===== src/rtl/max7219_spi_receiver.sv =====
// SPI mode-0 slave modelling the receive side of a MAX7219 display driver.
// Oversamples mosi/cs/clk_spi in the clk domain, assembles 16-bit frames and updates the register file.
module max7219_spi_receiver #(
  parameter int SYNC_STAGES = 2
) (
  input  logic        clk,
  input  logic        rst_n,
  input  logic        mosi,
  input  logic        cs,
  input  logic        clk_spi,
  output logic [63:0] digits,
  output logic [7:0]  decode_mode,
  output logic [3:0]  intensity,
  output logic [2:0]  scan_limit,
  output logic        shutdown_n,
  output logic        display_test,
  output logic        frame_valid,
  output logic [3:0]  frame_addr,
  output logic [7:0]  frame_data,
  output logic        err_short,
  output logic        err_long
);

  typedef enum logic [1:0] {IDLE, SHIFT, CHECK} state_t;

  state_t state, state_next;

  logic [SYNC_STAGES-1:0] mosi_sync, cs_sync, sclk_sync;
  logic                   mosi_s, cs_s, sclk_s;
  logic                   cs_d, sclk_d;
  logic                   cs_fall, cs_rise, sclk_rise;
  logic                   clr_cnt, shift_en, do_check;
  logic [15:0]            shreg;
  logic [4:0]             bit_cnt;
  logic [2:0]             digit_idx;

  assign mosi_s    = mosi_sync[SYNC_STAGES-1];
  assign cs_s      = cs_sync[SYNC_STAGES-1];
  assign sclk_s    = sclk_sync[SYNC_STAGES-1];
  assign cs_fall   = cs_d & ~cs_s;
  assign cs_rise   = ~cs_d & cs_s;
  assign sclk_rise = ~sclk_d & sclk_s;
  // Addresses 1..8 wrap to digit indices 0..7 in three bits.
  assign digit_idx = shreg[10:8] - 3'd1;

  // Clearing cs history to 0 means a pin already low at reset release never looks like a falling edge.
  always_ff @(posedge clk) begin
    if (!rst_n) begin
      mosi_sync <= '0;
      cs_sync   <= '0;
      sclk_sync <= '0;
      cs_d      <= 1'b0;
      sclk_d    <= 1'b0;
    end else begin
      mosi_sync <= {mosi_sync[SYNC_STAGES-2:0], mosi};
      cs_sync   <= {cs_sync[SYNC_STAGES-2:0], cs};
      sclk_sync <= {sclk_sync[SYNC_STAGES-2:0], clk_spi};
      cs_d      <= cs_s;
      sclk_d    <= sclk_s;
    end
  end

  always_ff @(posedge clk) begin
    if (!rst_n) state <= IDLE;
    else        state <= state_next;
  end

  always_comb begin
    state_next = state;
    clr_cnt    = 1'b0;
    shift_en   = 1'b0;
    do_check   = 1'b0;
    case (state)
      IDLE: begin
        if (cs_fall) begin
          state_next = SHIFT;
          clr_cnt    = 1'b1;
        end
      end
      SHIFT: begin
        if (cs_rise) state_next = CHECK;
        else if (sclk_rise && !cs_s) shift_en = 1'b1;
      end
      CHECK: begin
        do_check = 1'b1;
        if (cs_fall) begin
          state_next = SHIFT;
          clr_cnt    = 1'b1;
        end else begin
          state_next = IDLE;
        end
      end
      default: state_next = IDLE;
    endcase
  end

  always_ff @(posedge clk) begin
    if (!rst_n) begin
      shreg   <= '0;
      bit_cnt <= '0;
    end else if (clr_cnt) begin
      shreg   <= '0;
      bit_cnt <= '0;
    end else if (shift_en) begin
      shreg <= {shreg[14:0], mosi_s};
      if (bit_cnt != 5'd31) bit_cnt <= bit_cnt + 5'd1;
    end
  end

  // Commit stage: register file, last-frame echo and the one-cycle status pulses.
  always_ff @(posedge clk) begin
    if (!rst_n) begin
      digits       <= '0;
      decode_mode  <= '0;
      intensity    <= '0;
      scan_limit   <= '0;
      shutdown_n   <= 1'b0;
      display_test <= 1'b0;
      frame_valid  <= 1'b0;
      frame_addr   <= '0;
      frame_data   <= '0;
      err_short    <= 1'b0;
      err_long     <= 1'b0;
    end else begin
      frame_valid <= 1'b0;
      err_short   <= 1'b0;
      err_long    <= 1'b0;
      if (do_check) begin
        if (bit_cnt < 5'd16) begin
          err_short <= 1'b1;
        end else begin
          frame_valid <= 1'b1;
          err_long    <= (bit_cnt > 5'd16);
          frame_addr  <= shreg[11:8];
          frame_data  <= shreg[7:0];
          case (shreg[11:8])
            4'h1, 4'h2, 4'h3, 4'h4,
            4'h5, 4'h6, 4'h7, 4'h8: digits[{digit_idx, 3'b000} +: 8] <= shreg[7:0];
            4'h9:    decode_mode  <= shreg[7:0];
            4'hA:    intensity    <= shreg[3:0];
            4'hB:    scan_limit   <= shreg[2:0];
            4'hC:    shutdown_n   <= shreg[0];
            4'hF:    display_test <= shreg[0];
            default: ;
          endcase
        end
      end
    end
  end

endmodule


===== config.mk =====
export PLATFORM = ihp-sg13g2
export DESIGN_NAME = max7219_spi_receiver
export DESIGN_NICKNAME = d
export VERILOG_FILES = /design/src/rtl/max7219_spi_receiver.sv
export SDC_FILE = /design/constraint.sdc
export NUM_CORES = 1
export LEC_CHECK = 0
export BUFFER_PORTS_ARGS = -buffer_cell sg13g2_buf_4
export CAP_MARGIN = 30
export CORE_MARGIN = 17
export CORE_UTILIZATION = 45
export DETAILED_ROUTE_END_ITERATION = 10
export PLACE_DENSITY = 0.77
export SETUP_SLACK_MARGIN = 0.05
export SYNTH_ARGS = -nofsm -noshare
export SYNTH_HDL_FRONTEND = slang
export SYNTH_SLANG_ARGS = --single-unit
export TNS_END_PERCENT = 50

===== constraint.sdc =====
create_clock -name clk -period 1.2 [get_ports clk]
set_clock_uncertainty 0.15 [all_clocks]
set_input_delay 0.24 -clock clk [delete_from_list [all_inputs] [get_ports clk]]
set_output_delay 0.24 -clock clk [all_outputs]
set_load 0.005 [all_outputs]

===== ihp-sg13g2_excerpts/config.mk =====
# Excerpt of ihp-sg13g2/config.mk
# A value set with ?= is a default, which the design's own settings replace.
export DONT_USE_CELLS += \
sg13g2_lgcp_1 \
sg13g2_sighold \
sg13g2_slgcp_1 \
sg13g2_dfrbp_2
export MIN_ROUTING_LAYER    ?= Metal2
export MAX_ROUTING_LAYER    ?= Metal5

===== ihp-sg13g2_excerpts/tech.lef =====
# Excerpt of ihp-sg13g2/lef/sg13g2_tech.lef
LAYER Metal1
  TYPE ROUTING ;
  DIRECTION HORIZONTAL ;
  PITCH 0.42 ;
  WIDTH 0.16 ;
END Metal1
LAYER Metal2
  TYPE ROUTING ;
  DIRECTION VERTICAL ;
  PITCH 0.48 ;
  WIDTH 0.20 ;
END Metal2
LAYER Metal3
  TYPE ROUTING ;
  DIRECTION HORIZONTAL ;
  PITCH 0.42 ;
  WIDTH 0.20 ;
END Metal3
LAYER Metal4
  TYPE ROUTING ;
  DIRECTION VERTICAL ;
  PITCH 0.48 ;
  WIDTH 0.20 ;
END Metal4
LAYER Metal5
  TYPE ROUTING ;
  DIRECTION HORIZONTAL ;
  PITCH 0.42 ;
  WIDTH 0.20 ;
END Metal5
# Excerpt of ihp-sg13g2/lef/sg13g2_stdcell.lef
SITE CoreSite
  CLASS CORE ;
  SIZE 0.48 BY 3.78 ;
END CoreSite

===== ihp-sg13g2_excerpts/setRC.tcl =====
# Excerpt of ihp-sg13g2/setRC.tcl
# kohm/um and pF/um, for estimates until the routed wires are extracted.
set_layer_rc -layer Metal2 -resistance 2.53519E-03 -capacitance 1.69121E-04
set_layer_rc -layer Metal3 -resistance 1.54329E-03 -capacitance 1.82832E-04
set_layer_rc -layer Metal4 -resistance 6.31424E-04 -capacitance 1.66454E-04
set_layer_rc -layer Metal5 -resistance 6.84051E-04 -capacitance 8.57431E-05
set_wire_rc -signal -resistance 2.07259E-03 -capacitance 1.73072E-04
set_wire_rc -clock -resistance 2.48603E-03 -capacitance 1.44812E-04

===== ihp-sg13g2_excerpts/cells.lib =====
/* An excerpt, not the whole library; the values are those that the flow read. Cells: for some kinds
   of gate, the type with the most instances after synthesis of the first run. Some cells of the
   worst setup path after synthesis of the first run are included. Delay tables are given for some
   arcs of that path, cut to the rows and columns near its slews and loads. Of an arc's conditions,
   only those that set its delay on the path are kept. The other tables are samples, cut to their
   first index points. Everything else is left out. */
/* ihp-sg13g2/lib/sg13g2_stdcell_typ_1p20V_25C.lib */
library (sg13g2_stdcell_typ_1p20V_25C) {
  delay_model : table_lookup;
  capacitive_load_unit (1,pf);
  leakage_power_unit : "1pW";
  time_unit : "1ns";
  voltage_unit : "1V";
  nom_temperature : 25;
  nom_voltage : 1.2;
  operating_conditions (sg13g2_stdcell_typ_1p20V_25C) {
    process : 1;
    temperature : 25;
    voltage : 1.2;
  }
  power_lut_template (POWER_7x7ds1) {
    variable_1 : input_transition_time;
    variable_2 : total_output_net_capacitance;
  }
  lu_table_template (TIMING_DELAY_7x7ds1) {
    variable_1 : input_net_transition;
    variable_2 : total_output_net_capacitance;
  }
  power_lut_template (passive_POWER_7x1ds1) {
    variable_1 : input_transition_time;
  }
  cell (sg13g2_buf_2) {
    area : 9.072;
    pin (X) {
      direction : "output";
      function : "A";
      timing () {
        related_pin : "A";
        timing_sense : positive_unate;
        timing_type : combinational;
        cell_fall (TIMING_DELAY_7x7ds1) {
          index_1 ("0.0186, 0.0966");
          index_2 ("0.001, 0.0468");
          values ( \
            "0.0610477, 0.122568", \
            "0.0973287, 0.160149" \
          );
        }
      }
    }
    pin (A) {
      direction : "input";
      capacitance : 0.00261926;
    }
  }
  cell (sg13g2_buf_4) {
    area : 14.5152;
    pin (X) {
      direction : "output";
      function : "A";
      timing () {
        related_pin : "A";
        timing_sense : positive_unate;
        timing_type : combinational;
        cell_fall (TIMING_DELAY_7x7ds1) {
          index_1 ("0.0186, 0.0966");
          index_2 ("0.001, 0.0936");
          values ( \
            "0.0624446, 0.126646", \
            "0.0998451, 0.165055" \
          );
        }
      }
    }
    pin (A) {
      direction : "input";
      capacitance : 0.00370215;
    }
  }
  cell (sg13g2_dfrbpq_1) {
    area : 48.9888;
    cell_leakage_power : 510.516;
    pin (Q) {
      direction : "output";
      function : "IQ";
      timing () {
        related_pin : "CLK";
        timing_sense : non_unate;
        timing_type : rising_edge;
        cell_rise (TIMING_DELAY_7x7ds1) {
          index_1 ("0.0186, 0.0966");
          index_2 ("0.0234, 0.039");
          values ( \
            "0.221556, 0.264872", \
            "0.259702, 0.303134" \
          );
        }
      }
    }
    pin (CLK) {
      direction : "input";
      capacitance : 0.00276968;
      internal_power () {
        rise_power (passive_POWER_7x1ds1) {
          index_1 ("0.0186, 0.0966");
          values ( \
            "0.0110468, 0.0106605" \
          );
        }
      }
    }
    pin (D) {
      direction : "input";
      capacitance : 0.00141962;
    }
    pin (RESET_B) {
      direction : "input";
      capacitance : 0.00508666;
    }
    ff (IQ,IQN) {
      clear : "RESET_B'";
      clocked_on : "CLK";
      next_state : "D";
    }
  }
  cell (sg13g2_nand2_1) {
    area : 7.2576;
    cell_leakage_power : 81.2456;
    pin (Y) {
      direction : "output";
      function : "!(A*B)";
      internal_power () {
        related_pin : "B";
        rise_power (POWER_7x7ds1) {
          index_1 ("0.0186, 0.0966, 0.174");
          index_2 ("0.001, 0.0234, 0.039");
          values ( \
            "0.00191815, 0.00206323, 0.00203896", \
            "0.00176814, 0.00192937, 0.00193448", \
            "0.00188254, 0.00186873, 0.00190522" \
          );
        }
      }
    }
    pin (A) {
      direction : "input";
      capacitance : 0.00288593;
    }
    pin (B) {
      direction : "input";
      capacitance : 0.00297812;
    }
  }
  cell (sg13g2_nand3_1) {
    area : 9.072;
    pin (Y) {
      direction : "output";
      function : "!(A*B*C)";
      timing () {
        related_pin : "C";
        timing_sense : negative_unate;
        timing_type : combinational;
        cell_rise (TIMING_DELAY_7x7ds1) {
          index_1 ("0.0186, 0.0966, 0.174");
          index_2 ("0.001, 0.0234");
          values ( \
            "0.0313866, 0.0958941", \
            "0.0617536, 0.139592", \
            "0.0792797, 0.175198" \
          );
        }
      }
    }
    pin (A) {
      direction : "input";
      capacitance : 0.00287977;
    }
    pin (B) {
      direction : "input";
      capacitance : 0.00300949;
    }
    pin (C) {
      direction : "input";
      capacitance : 0.00297917;
    }
  }
  cell (sg13g2_nand3b_1) {
    area : 12.7008;
    pin (Y) {
      direction : "output";
      function : "!(!A_N*B*C)";
      timing () {
        related_pin : "C";
        timing_sense : negative_unate;
        timing_type : combinational;
        cell_fall (TIMING_DELAY_7x7ds1) {
          index_1 ("0.0966, 0.174");
          index_2 ("0.001, 0.0234");
          values ( \
            "0.0852217, 0.226951", \
            "0.10193, 0.253028" \
          );
        }
      }
    }
    pin (A_N) {
      direction : "input";
      capacitance : 0.00222256;
    }
    pin (B) {
      direction : "input";
      capacitance : 0.00297309;
    }
    pin (C) {
      direction : "input";
      capacitance : 0.00298984;
    }
  }
  cell (sg13g2_o21ai_1) {
    area : 9.072;
    cell_leakage_power : 126.64;
    pin (Y) {
      direction : "output";
      function : "!((A1+A2)*B1)";
      timing () {
        related_pin : "B1";
        timing_sense : negative_unate;
        timing_type : combinational;
        when : "(!A1 * A2)";
        cell_fall (TIMING_DELAY_7x7ds1) {
          index_1 ("0.0186, 0.0966");
          index_2 ("0.001, 0.0234");
          values ( \
            "0.0305325, 0.125421", \
            "0.0513187, 0.164905" \
          );
        }
      }
    }
    pin (A1) {
      direction : "input";
      capacitance : 0.00337155;
    }
    pin (A2) {
      direction : "input";
      capacitance : 0.0033406;
    }
    pin (B1) {
      direction : "input";
      capacitance : 0.00320963;
    }
  }
  cell (sg13g2_or3_1) {
    area : 12.7008;
    pin (X) {
      direction : "output";
      function : "(A+B+C)";
      timing () {
        related_pin : "A";
        timing_sense : positive_unate;
        timing_type : combinational;
        cell_fall (TIMING_DELAY_7x7ds1) {
          index_1 ("0.0186, 0.0966, 0.174");
          index_2 ("0.001, 0.0234");
          values ( \
            "0.132965, 0.207909", \
            "0.159973, 0.235072", \
            "0.178827, 0.255109" \
          );
        }
      }
    }
    pin (A) {
      direction : "input";
      capacitance : 0.00259423;
    }
    pin (B) {
      direction : "input";
      capacitance : 0.00252763;
    }
    pin (C) {
      direction : "input";
      capacitance : 0.00240308;
    }
  }
}

Word-level counts from Yosys, hierarchy flattened

Index checks and enable logic that the tools add are counted.

Bits in registers: 123
Input port bits: 5
Output and inout bits: 96
Logic and storage cells: 83

$add $sub $neg: 3
Order comparisons: 2
Equal/unequal tests: 18
Shift operators: 2
Muxes and demuxes: 13
Bitwise logic cells: 9
Reduce and logical (&&, ||, !) cells: 17

Operators with widths:

| kind                     | number |
|---|---|
| $bwmux W64               | 1 |
| $shift A8 B8 Y64 const A | 1 |
| $shiftx A8 B8 Y64        | 1 |
| $eq A4 B4 Y1 const B     | 6 |
| $reduce_and A3 Y1        | 6 |
| $eq A4 B3 Y1 const B     | 4 |
| $mux W1                  | 9 |
| $eq A4 B2 Y1 const B     | 2 |
| $neg A6 Y8               | 1 |
| $reduce_and A2 Y1        | 4 |
| $reduce_or A8 Y1         | 1 |
| $not A1 Y1               | 6 |
| $pmux W2 S3              | 1 |
| $add A5 B1 Y5 const B    | 1 |
| $gt A5 B5 Y1 const B     | 1 |
| $lt A5 B5 Y1 const B     | 1 |
| $ne A5 B5 Y1 const B     | 1 |
| $eq A4 B1 Y1 const B     | 1 |
| $mux W2                  | 2 |
| $ne A2 B2 Y1 const B     | 2 |
| $reduce_or A2 Y1         | 2 |
| $and A1 B1 Y1            | 3 |
| $reduce_or A3 Y1         | 1 |
| $sub A3 B1 Y3 const B    | 1 |
| other kinds (5)          | 5 |

Logic depth before layout (Yosys ltp)

Gate-level depths: netlist of the first run.

Depth in word-level cells: 7
Depth in mapped cells: 7
Mapped depth without buffers: 4

Least setup slack after synthesis of the first run

No wires, ideal clock.

Kind: reg2reg
From: register bit_cnt[4]
To: register digits[47]
Arrival: 0.913 ns
Slack: 0.014 ns
Cell stages (with the launch flop): 8
Clock period less this slack: 1.186 ns
Cells stage by stage: dfrbpq_1 > nand3b_1 > buf_2 > or3_1 > buf_2 > buf_4 > nand3_1 > o21ai_1

Word-level cells in the longest chain between the ends: 3

Ends and longest elaborated chain:

| item                               | line | RTL |
|---|---|---|
| from (decl)                        | 34   | `logic [4:0] bit_cnt;` |
| from (signal assigned)             | 106  | `if (bit_cnt != 5'd31) bit_cnt <= bit_cnt + 5'd1;` |
| $lt A5 B5 Y1                       | 129  | `if (bit_cnt < 5'd16) begin` |
| $not A1 Y1 (no source line)        | --   |  |
| $reduce_and A3 Y1 (no source line) | --   |  |
| to (signal, indexed assignment)    | 138  | `4'h5, 4'h6, 4'h7, 4'h8: digits[{digit_idx, 3'b000} +: 8] <= shreg[7:0];` |
| to (decl)                          | 11   | `output logic [63:0] digits,` |

No other way between the ends.
A chain may end at the register's enable or synchronous reset.

Final worst setup path of the first run

From: register shreg[11]
To: register digits[44]

Word-level cells in the longest chain between the ends: 3
Elaborated cells on any way between the ends: 10
Those cells by class: eq/ne (8); reduce/logical (2)

Ends and longest elaborated chain:

| item                                 | line | RTL |
|---|---|---|
| from (decl)                          | 33   | `logic [15:0] shreg;` |
| from (signal assigned)               | 105  | `shreg <= {shreg[14:0], mosi_s};` |
| $eq A4 B1 Y1 (tied with other cells) | 136  | `case (shreg[11:8])` |
| $reduce_or A8 Y1 *                   | 136  |  |
| $reduce_and A3 Y1 (no source line) * | --   |  |

Every way passes the cells marked *; elsewhere a longest branch is shown, timed or not.

The excerpt's cells in the synthesized netlist of the first run

Instances and area:

| library cell     | number | total area (µm²) |
|---|---|---|
| nand2_1          | 129    | 936.2 |
| dfrbpq_1         | 123    | 6,025.6 |
| o21ai_1          | 81     | 734.8 |
| nand3_1          | 37     | 335.7 |
| or3_1            | 7      | 88.9 |
| buf_4            | 5      | 72.6 |
| buf_2            | 5      | 45.4 |
| nand3b_1         | 1      | 12.7 |
| other types (19) | 129    | 1,478.7 |
| all cells        | 517    | 9,730.6 |

Cell delays on the worst setup path before layout of the first run

No wires, ideal clock.

Kind: reg2reg
Clock arrival at the launching flip-flop: 0.0000 ns

Arcs:

| library cell | timing arc | transitions  | slew at the input (ns) | fanout | output load (pF) | arc delay (ns) | arrival at the output (ns) |
|---|---|---|---|---|---|---|---|
| dfrbpq_1     | CLK -> Q   | rise -> rise | 0.0000                 | 8      | 0.0292           | 0.2284         | 0.2284 |
| nand3b_1     | C -> Y     | rise -> fall | 0.1262                 | 2      | 0.0052           | 0.1186         | 0.3470 |
| buf_2        | A -> X     | fall -> fall | 0.0766                 | 10     | 0.0353           | 0.1349         | 0.4819 |
| or3_1        | A -> X     | fall -> fall | 0.0662                 | 1      | 0.0026           | 0.1547         | 0.6366 |
| buf_2        | A -> X     | fall -> fall | 0.0336                 | 7      | 0.0207           | 0.0946         | 0.7312 |
| buf_4        | A -> X     | fall -> fall | 0.0446                 | 10     | 0.0310           | 0.0958         | 0.8270 |
| nand3_1      | C -> Y     | fall -> rise | 0.0389                 | 1      | 0.0033           | 0.0463         | 0.8732 |
| o21ai_1      | B1 -> Y    | rise -> fall | 0.0462                 | 1      | 0.0014           | 0.0398         | 0.9130 |

Arrival: 0.9130 ns
Data required time: 0.9266 ns
Slack: 0.0136 ns

==> results of run 1 <==
[registers in the layout, summed over array words and instances, names as in the netlist]
name and count:
digits 64, frame_data 8, shutdown_n 1, cs_d 1, bit_cnt 5, shreg 12
err_short 1, err_long 1, frame_addr 4, sclk_sync 2, mosi_sync 2, scan_limit 3
display_test 1, sclk_d 1, decode_mode 8, cs_sync 2, frame_valid 1, state 2
intensity 4
[stage by stage]
stage          total power, uW  hold WS [ps]
2_1_floorplan             5710          99.0
3_5_place_dp              5740           106
4_1_cts                  11200          3.78
6_report                 11200          32.9
3_3_place_gp              5740           102
5_1_grt                  11500          12.4
[timing repair]
item | 4_1_cts | 5_1_grt
setup buffers | 4 | 14
gates cloned | 0 | 0
endpoints found under the hold margin | 3 | 3
pin swaps | 9 | 12
endpoints found under the setup margin | 79 | 96
hold buffers | 3 | 2
resized for setup | 11 | 62
[power by group through the flow]
stage          logic [uW]  registers (uW)  clock network (uW)
2_1_floorplan        90.1            5620                   0
3_3_place_gp          123            5620                   0
3_5_place_dp          125            5620                   0
4_1_cts               134            5570                5530
5_1_grt               171            5570                5760
6_report              152            5580                5490
[kinds of logic after synthesis]
kind of cell | share of synthesized area [%]
other | 0.0746
DFF | 61.9
muxes | 2.24
buffers and inverters | 4.92
AOI/OAI and AO/OA | 9.10
and+or+nand+nor | 21.7
[path summary, 6_finish.rpt]
path	start	end	depth (start not counted)	slack, ps
worst min register to register	sclk_sync[0]$_SDFF_PN0_	sclk_sync[1]$_SDFF_PN0_	1	110
worst max-delay path	shreg[11]$_SDFFE_PP0P_	digits[44]$_SDFFE_PN0P_	7	-20
worst max register to register	shreg[11]$_SDFFE_PP0P_	digits[44]$_SDFFE_PN0P_	7	-20
worst min-delay path	rst_n	sclk_d$_SDFF_PN0_	3	30
[routing by layer]
| layer | global-route usage [%] | part of all wire [%] |
|---|---|---|
| Metal5 | 0 | 0 |
| Metal3 | 12.2 | 40 |
| Metal2 | 23.7 | 57 |
| Metal4 | 0.0823 | 2.8 |
[layout make-up]
cell class	count	area, um2	share of cell area (%)
clock buffer	50	1510	10.5
clock inverter	5	27.2	0.189
inverter	5	27.2	0.189
multi-input combinational	350	3310	22.9
sequential	123	6040	41.9
tie	123	893	6.19
timing repair buffer	196	2610	18.1
[placed cells by master (no fill, tap or decap), types with 3 or more instances in the layout]
| cell | instances |
|---|---|
| buf_4 | 114 |
| o21ai_1 | 81 |
| nand2b_2 | 4 |
| buf_2 | 23 |
| nor3_2 | 3 |
| nor2_1 | 5 |
| nor3_1 | 4 |
| tiehi | 123 |
| nand3_1 | 37 |
| a21oi_1 | 14 |
| buf_8 | 50 |
| buf_1 | 38 |
| buf_16 | 16 |
| inv_1 | 10 |
| nand2_2 | 18 |
| dlygate4sd3_1 | 5 |
| dfrbpq_1 | 117 |
| or3_1 | 7 |
| nand2b_1 | 4 |
| and2_1 | 29 |
| dfrbpq_2 | 6 |
| nor4_2 | 8 |
| and3_1 | 5 |
| nand2_1 | 113 |
| mux2_1 | 12 |
[worst min-delay path, delay by kind of cell]
kind	cells	cell delay, ps
buf+inv	2	180
simple gates	1	80
==> results_dict.tcl, run 1 <==
set metrics [dict create \
    rsz0062_at_grt "true" \
    maxSlewHeadroom_pct 90.3 \
    die_height_um 181 \
    p_per_area_nw_per_um2 778 \
    fin_nets 853 \
    drc_errors 0 \
    p_sw_share_pct 14.6 \
    synthFlopType "dfrbpq_1" \
    yosysMostFrequentCell "nand2_1" \
    status "complete, but fails checks" \
    drv_cap 0 \
    synth_top_area_share_pct 61.9 \
    vdd.ir_drop.worst_uv 14700 \
    critPathCaptureType "flop" \
    min_path_type "input port to flop" \
    hpwl_um 15100 \
    cts.sinks 123 \
    slowest_delay_ps 190 \
    ys_top_cells_by_count "129 x nand2_1, 123 x dfrbpq_1, 81 x o21ai_1" \
    num_antenna_cells 0 \
    fanout_violations 1 \
    ys_seq_elements 123 \
    violations "max-fanout violations, negative setup slack" \
    core_area_um2 21000 \
    postLayoutSetupSlackWorst_ps -19.9 \
    crit_buf_inv 3 \
    path_cells "buf_1 > nand2b_1 > buf_2 > or3_1 > buf_2 > nand3_1 > o21ai_1" \
    slew_viol_final 0 \
    postLayoutCoreUtil_pct 68.6 \
    syn_to_final_growth_pct 48.2 \
    hold_violations 0 \
    grt_util_all_layers_pct 8.64 \
    viasPerCell 5.30 \
    fill_cells 924 \
    path_delay_family "simple AND/OR/NAND/NOR gates" \
    cp-start-kind "flop" \
    fp.dieW_um 181 \
    grt_pass1_vias 4627 \
    path_clk_slew_ps 20 \
    finalCritPeriodShare_pct 102 \
    power_frac_comb_pct 1.4 \
    drt-total-wl_um 21000 \
    tapCellCount 0 \
    power_frac_clock_pct 49.0 \
    grt_first_pass_wirelength_um 32400 \
    ys_types 27 \
    routabilityCongestion 0.494 \
    cp.required_ps 1290 \
    pre_cts_ws_ps -52.0 \
    tightest_slew_ps 244 \
    clkLatencyLatePin_ps 360 \
    grt_max_degree 17 \
    fin_area_um2 14400 \
    setup_tns_ps -49.4 \
    dr_wl_metal4_um 581 \
    netlist_area_um2 9730 \
    h-tree-depth 5 \
    cts_buffers 49 \
    place_area_um2 12300 \
    fmax_ghz 0.820 \
    intPower_uw 9580 \
    crit_slowest_cell "dfrbpq_2" \
    io_buffers 100 \
    cp_common_cell "buf_2" \
    yosys_warnings 1 \
    yosysTopAreaCell "dfrbpq_1" \
    antenna_found_initial 0 \
    root_buffer "buf_8" \
    grt_overflow 0 \
    p_leak_uw 0.547 \
    metal3_length_um 8380 \
    cts_buffer_depth 3 \
    postSynthAreaPerCell_um2 18.8 \
    wl_metal2_um 12000 \
    num_rows 38 \
    period_needed_ps 1220 \
    ioPinCount 101 \
    dieArea_um2 32800 \
    setup_viol 5 \
    cp_max_fo 8 \
    seq_area_frac_synth_pct 61.9 \
    drive_gt1_share_pct 28.5 \
    switchingPower_uw 1640 \
    cts_tree "built" \
    final_cells 852 \
    drt_iter0_drc 266 \
    drt_pass1_iterations 5 \
    crit_type "flop to flop" \
    seqPwrFrac_pct 49.7 \
    placed_cells 774 \
    postRouteAntennaNets 0 \
    wire_per_inst_um 24.6 \
    synth_area_leaders "dfrbpq_1 62%, nand2_1 9.6%, o21ai_1 7.6%, nand3_1 3.4%, and2_1 2.7%" \
    cp.arrival_ps 1310 \
    vias 4516 \
    start_util_pct 46.3 \
    synthCells 517 \
]
No activity file was read; power rests on OpenSTA's default activity.
==> run 2, diff against run 1 <==
--- a/config.mk
+++ b/config.mk
@@ -12,6 +12,7 @@
 export DETAILED_ROUTE_END_ITERATION = 10
 export PLACE_DENSITY = 0.77
 export SETUP_SLACK_MARGIN = 0.05
+export SKIP_LAST_GASP = 1
 export SYNTH_ARGS = -nofsm -noshare
 export SYNTH_HDL_FRONTEND = slang
 export SYNTH_SLANG_ARGS = --single-unit
==> results_dict.tcl, run 2 (same netlist as run 1, synthesis figures left out) <==
set metrics [dict create \
    status "complete, but fails checks" \
    violations "max-fanout violations" \
    vias 4466 \
    final_cell_mix "123 x tiehi, 117 x dfrbpq_1, 116 x nand2_1" \
    r2r_slack_ps 2 \
    fp.dieW_um 181 \
    ioPinCount 101 \
    switchingPower_uw 1630 \
    grt_pass1_vias 4627 \
    maxSlewHeadroom_pct 89.7 \
    drv_cap 0 \
    clkLatencyLatePin_ps 360 \
    fill_cells 931 \
    setup_viol 0 \
    tightest_slew_ps 257 \
    p_per_area_nw_per_um2 782 \
    crit_type "flop to flop" \
    fin_nets 853 \
    fanout_violations 1 \
    fmax_ghz 0.835 \
    io_buffers 100 \
    h-tree-depth 5 \
    path_delay_family "simple AND/OR/NAND/NOR gates" \
    rsz0062_at_grt "true" \
    grt_max_degree 17 \
    largest_register_ffs 64 \
    crit_buf_inv 3 \
    cts_buffers 49 \
    cts_tree "built" \
    hold_violations 0 \
    syn_to_final_growth_pct 47.3 \
    period_needed_ps 1200 \
    core_area_um2 21000 \
    finalPower_uw 11200 \
    final_common_cell "tiehi" \
    multi_input_comb_area_um2 3290 \
    num_antenna_cells 0 \
    die_height_um 181 \
    postLayoutCoreUtil_pct 68.2 \
    p_sw_share_pct 14.5 \
    postLayoutSetupSlackWorst_ps 1.70 \
    drive_gt1_share_pct 27.5 \
    hold_end "sclk_d$_SDFF_PN0_" \
    finalCritPeriodShare_pct 99.9 \
    r2r-start "shreg[11]$_SDFFE_PP0P_" \
    cts_buffer_depth 3 \
    grt_util_all_layers_pct 8.64 \
    hold_path.startpoint "rst_n" \
    intPower_uw 9580 \
    tapCellCount 0 \
    drt_iter0_drc 231 \
    root_buffer "buf_8" \
    viasPerCell 5.24 \
    timing.rr.end "digits[44]$_SDFFE_PN0P_" \
    slew_viol_final 0 \
    drt_pass1_iterations 4 \
    largest-register "digits" \
    critPathCaptureType "flop" \
    dieArea_um2 32800 \
    final_cells 852 \
    path_cells "buf_1 > nand2b_1 > buf_1 > or3_1 > buf_2 > nand3_1 > o21ai_1" \
    cp.required_ps 1290 \
    wire_per_inst_um 24.4 \
    reg2regPathDepth 7 \
    cp_max_fo 8 \
    num_rows 38 \
    cts.sinks 123 \
    placed_cells 774 \
    start_util_pct 46.3 \
    antenna_found_initial 0 \
    postRouteAntennaNets 0 \
    min_path_type "input port to flop" \
    pre_cts_ws_ps -52.0 \
    power_frac_clock_pct 48.9 \
    drc_errors 0 \
    vdd.ir_drop.worst_uv 32000 \
    grt_overflow 0 \
    cp-start-kind "flop" \
    power_frac_comb_pct 1.4 \
    path_clk_slew_ps 20 \
    grt_first_pass_wirelength_um 32400 \
    setup_tns_ps 0 \
    seqPwrFrac_pct 49.7 \
    cp_common_cell "buf_1" \
    hpwl_um 15100 \
    slowest_delay_ps 190 \
    drt-total-wl_um 20800 \
    p_leak_uw 0.549 \
    regArea_um2 6040 \
    whs_path_depth 3 \
    routabilityCongestion 0.494 \
    cp.arrival_ps 1290 \
    largest_registers "digits: 64 flops, shreg: 12 flops" \
    crit_slowest_cell "dfrbpq_2" \
]
## run 2: changes by cell type in the layout (fill, tap and decap cells not counted)
cell and change:
nor3_2 -1, buf_8 -4, nand2_2 -3, nor3_1 +1, buf_2 -1, buf_1 +5
nand2_1 +3
## run 2: power by group through the flow
stage	Clock [uW]	Combinational, uW	Sequential [uW]
floorplan	0	90.1	5620
global placement	0	123	5620
detailed placement	0	125	5620
CTS	5530	134	5570
global route	5760	171	5570
finish	5480	151	5580
## run 2: how the worst max path moves through the flow
stage	start	end	slack (ps)	cells past startpoint
floorplan	state[0]$_SDFFE_PN0P_	digits[14]$_SDFFE_PN0P_	30	6
global placement	state[1]$_SDFFE_PN0P_	digits[28]$_SDFFE_PN0P_	20	6
detailed placement	state[1]$_SDFFE_PN0P_	digits[30]$_SDFFE_PN0P_	-50	6
CTS	state[0]$_SDFFE_PN0P_	digits[11]$_SDFFE_PN0P_	10	6
global route	shreg[11]$_SDFFE_PP0P_	digits[47]$_SDFFE_PN0P_	-10	7
finish	shreg[11]$_SDFFE_PP0P_	digits[44]$_SDFFE_PN0P_	2	7
## run 2: per-layer routing
layer | global-route usage [%] | wire (um) | up-vias
Metal2 | 23.7 | 11800 | 1983
Metal4 | 0.0823 | 675 | 2
Metal3 | 12.2 | 8350 | 97
Metal5 | 0 | 11 | -
Metal1 | - | - | 2384
## run 2: cell type report
type | instances | share of cell area [%]
clock buffer | 50 | 10.5
timing repair buffer | 196 | 17.8
tie | 123 | 6.23
multi-input combinational | 350 | 23.0
sequential | 123 | 42.1
inverter | 5 | 0.190
clock inverter | 5 | 0.190
## run 2: worst register-to-register path, stage delays in order (launching register included)
cell      delay [ps]
dfrbpq_2         190
buf_1             80
nand2b_1         110
buf_1            100
or3_1            190
buf_2            140
nand3_1           70
o21ai_1           50
## run 2: repair_timing
action / in CTS / in global routing
resized for setup: 11 / 46
pin swaps: 9 / 10
endpoints found under the hold margin: 3 / 3
gates cloned: 0 / 0
hold buffers: 3 / 2
setup buffers: 4 / 14
setup endpoints to repair: 79 / 96
## run 2: through the flow
stage                     instance area, um2  hold WS, ps
after floorplan                        10600         99.0
after global placement                 12300          102
after detailed placement               12300          106
after CTS                              14000         3.78
after global routing                   14300         13.1
final                                  14300         35.8
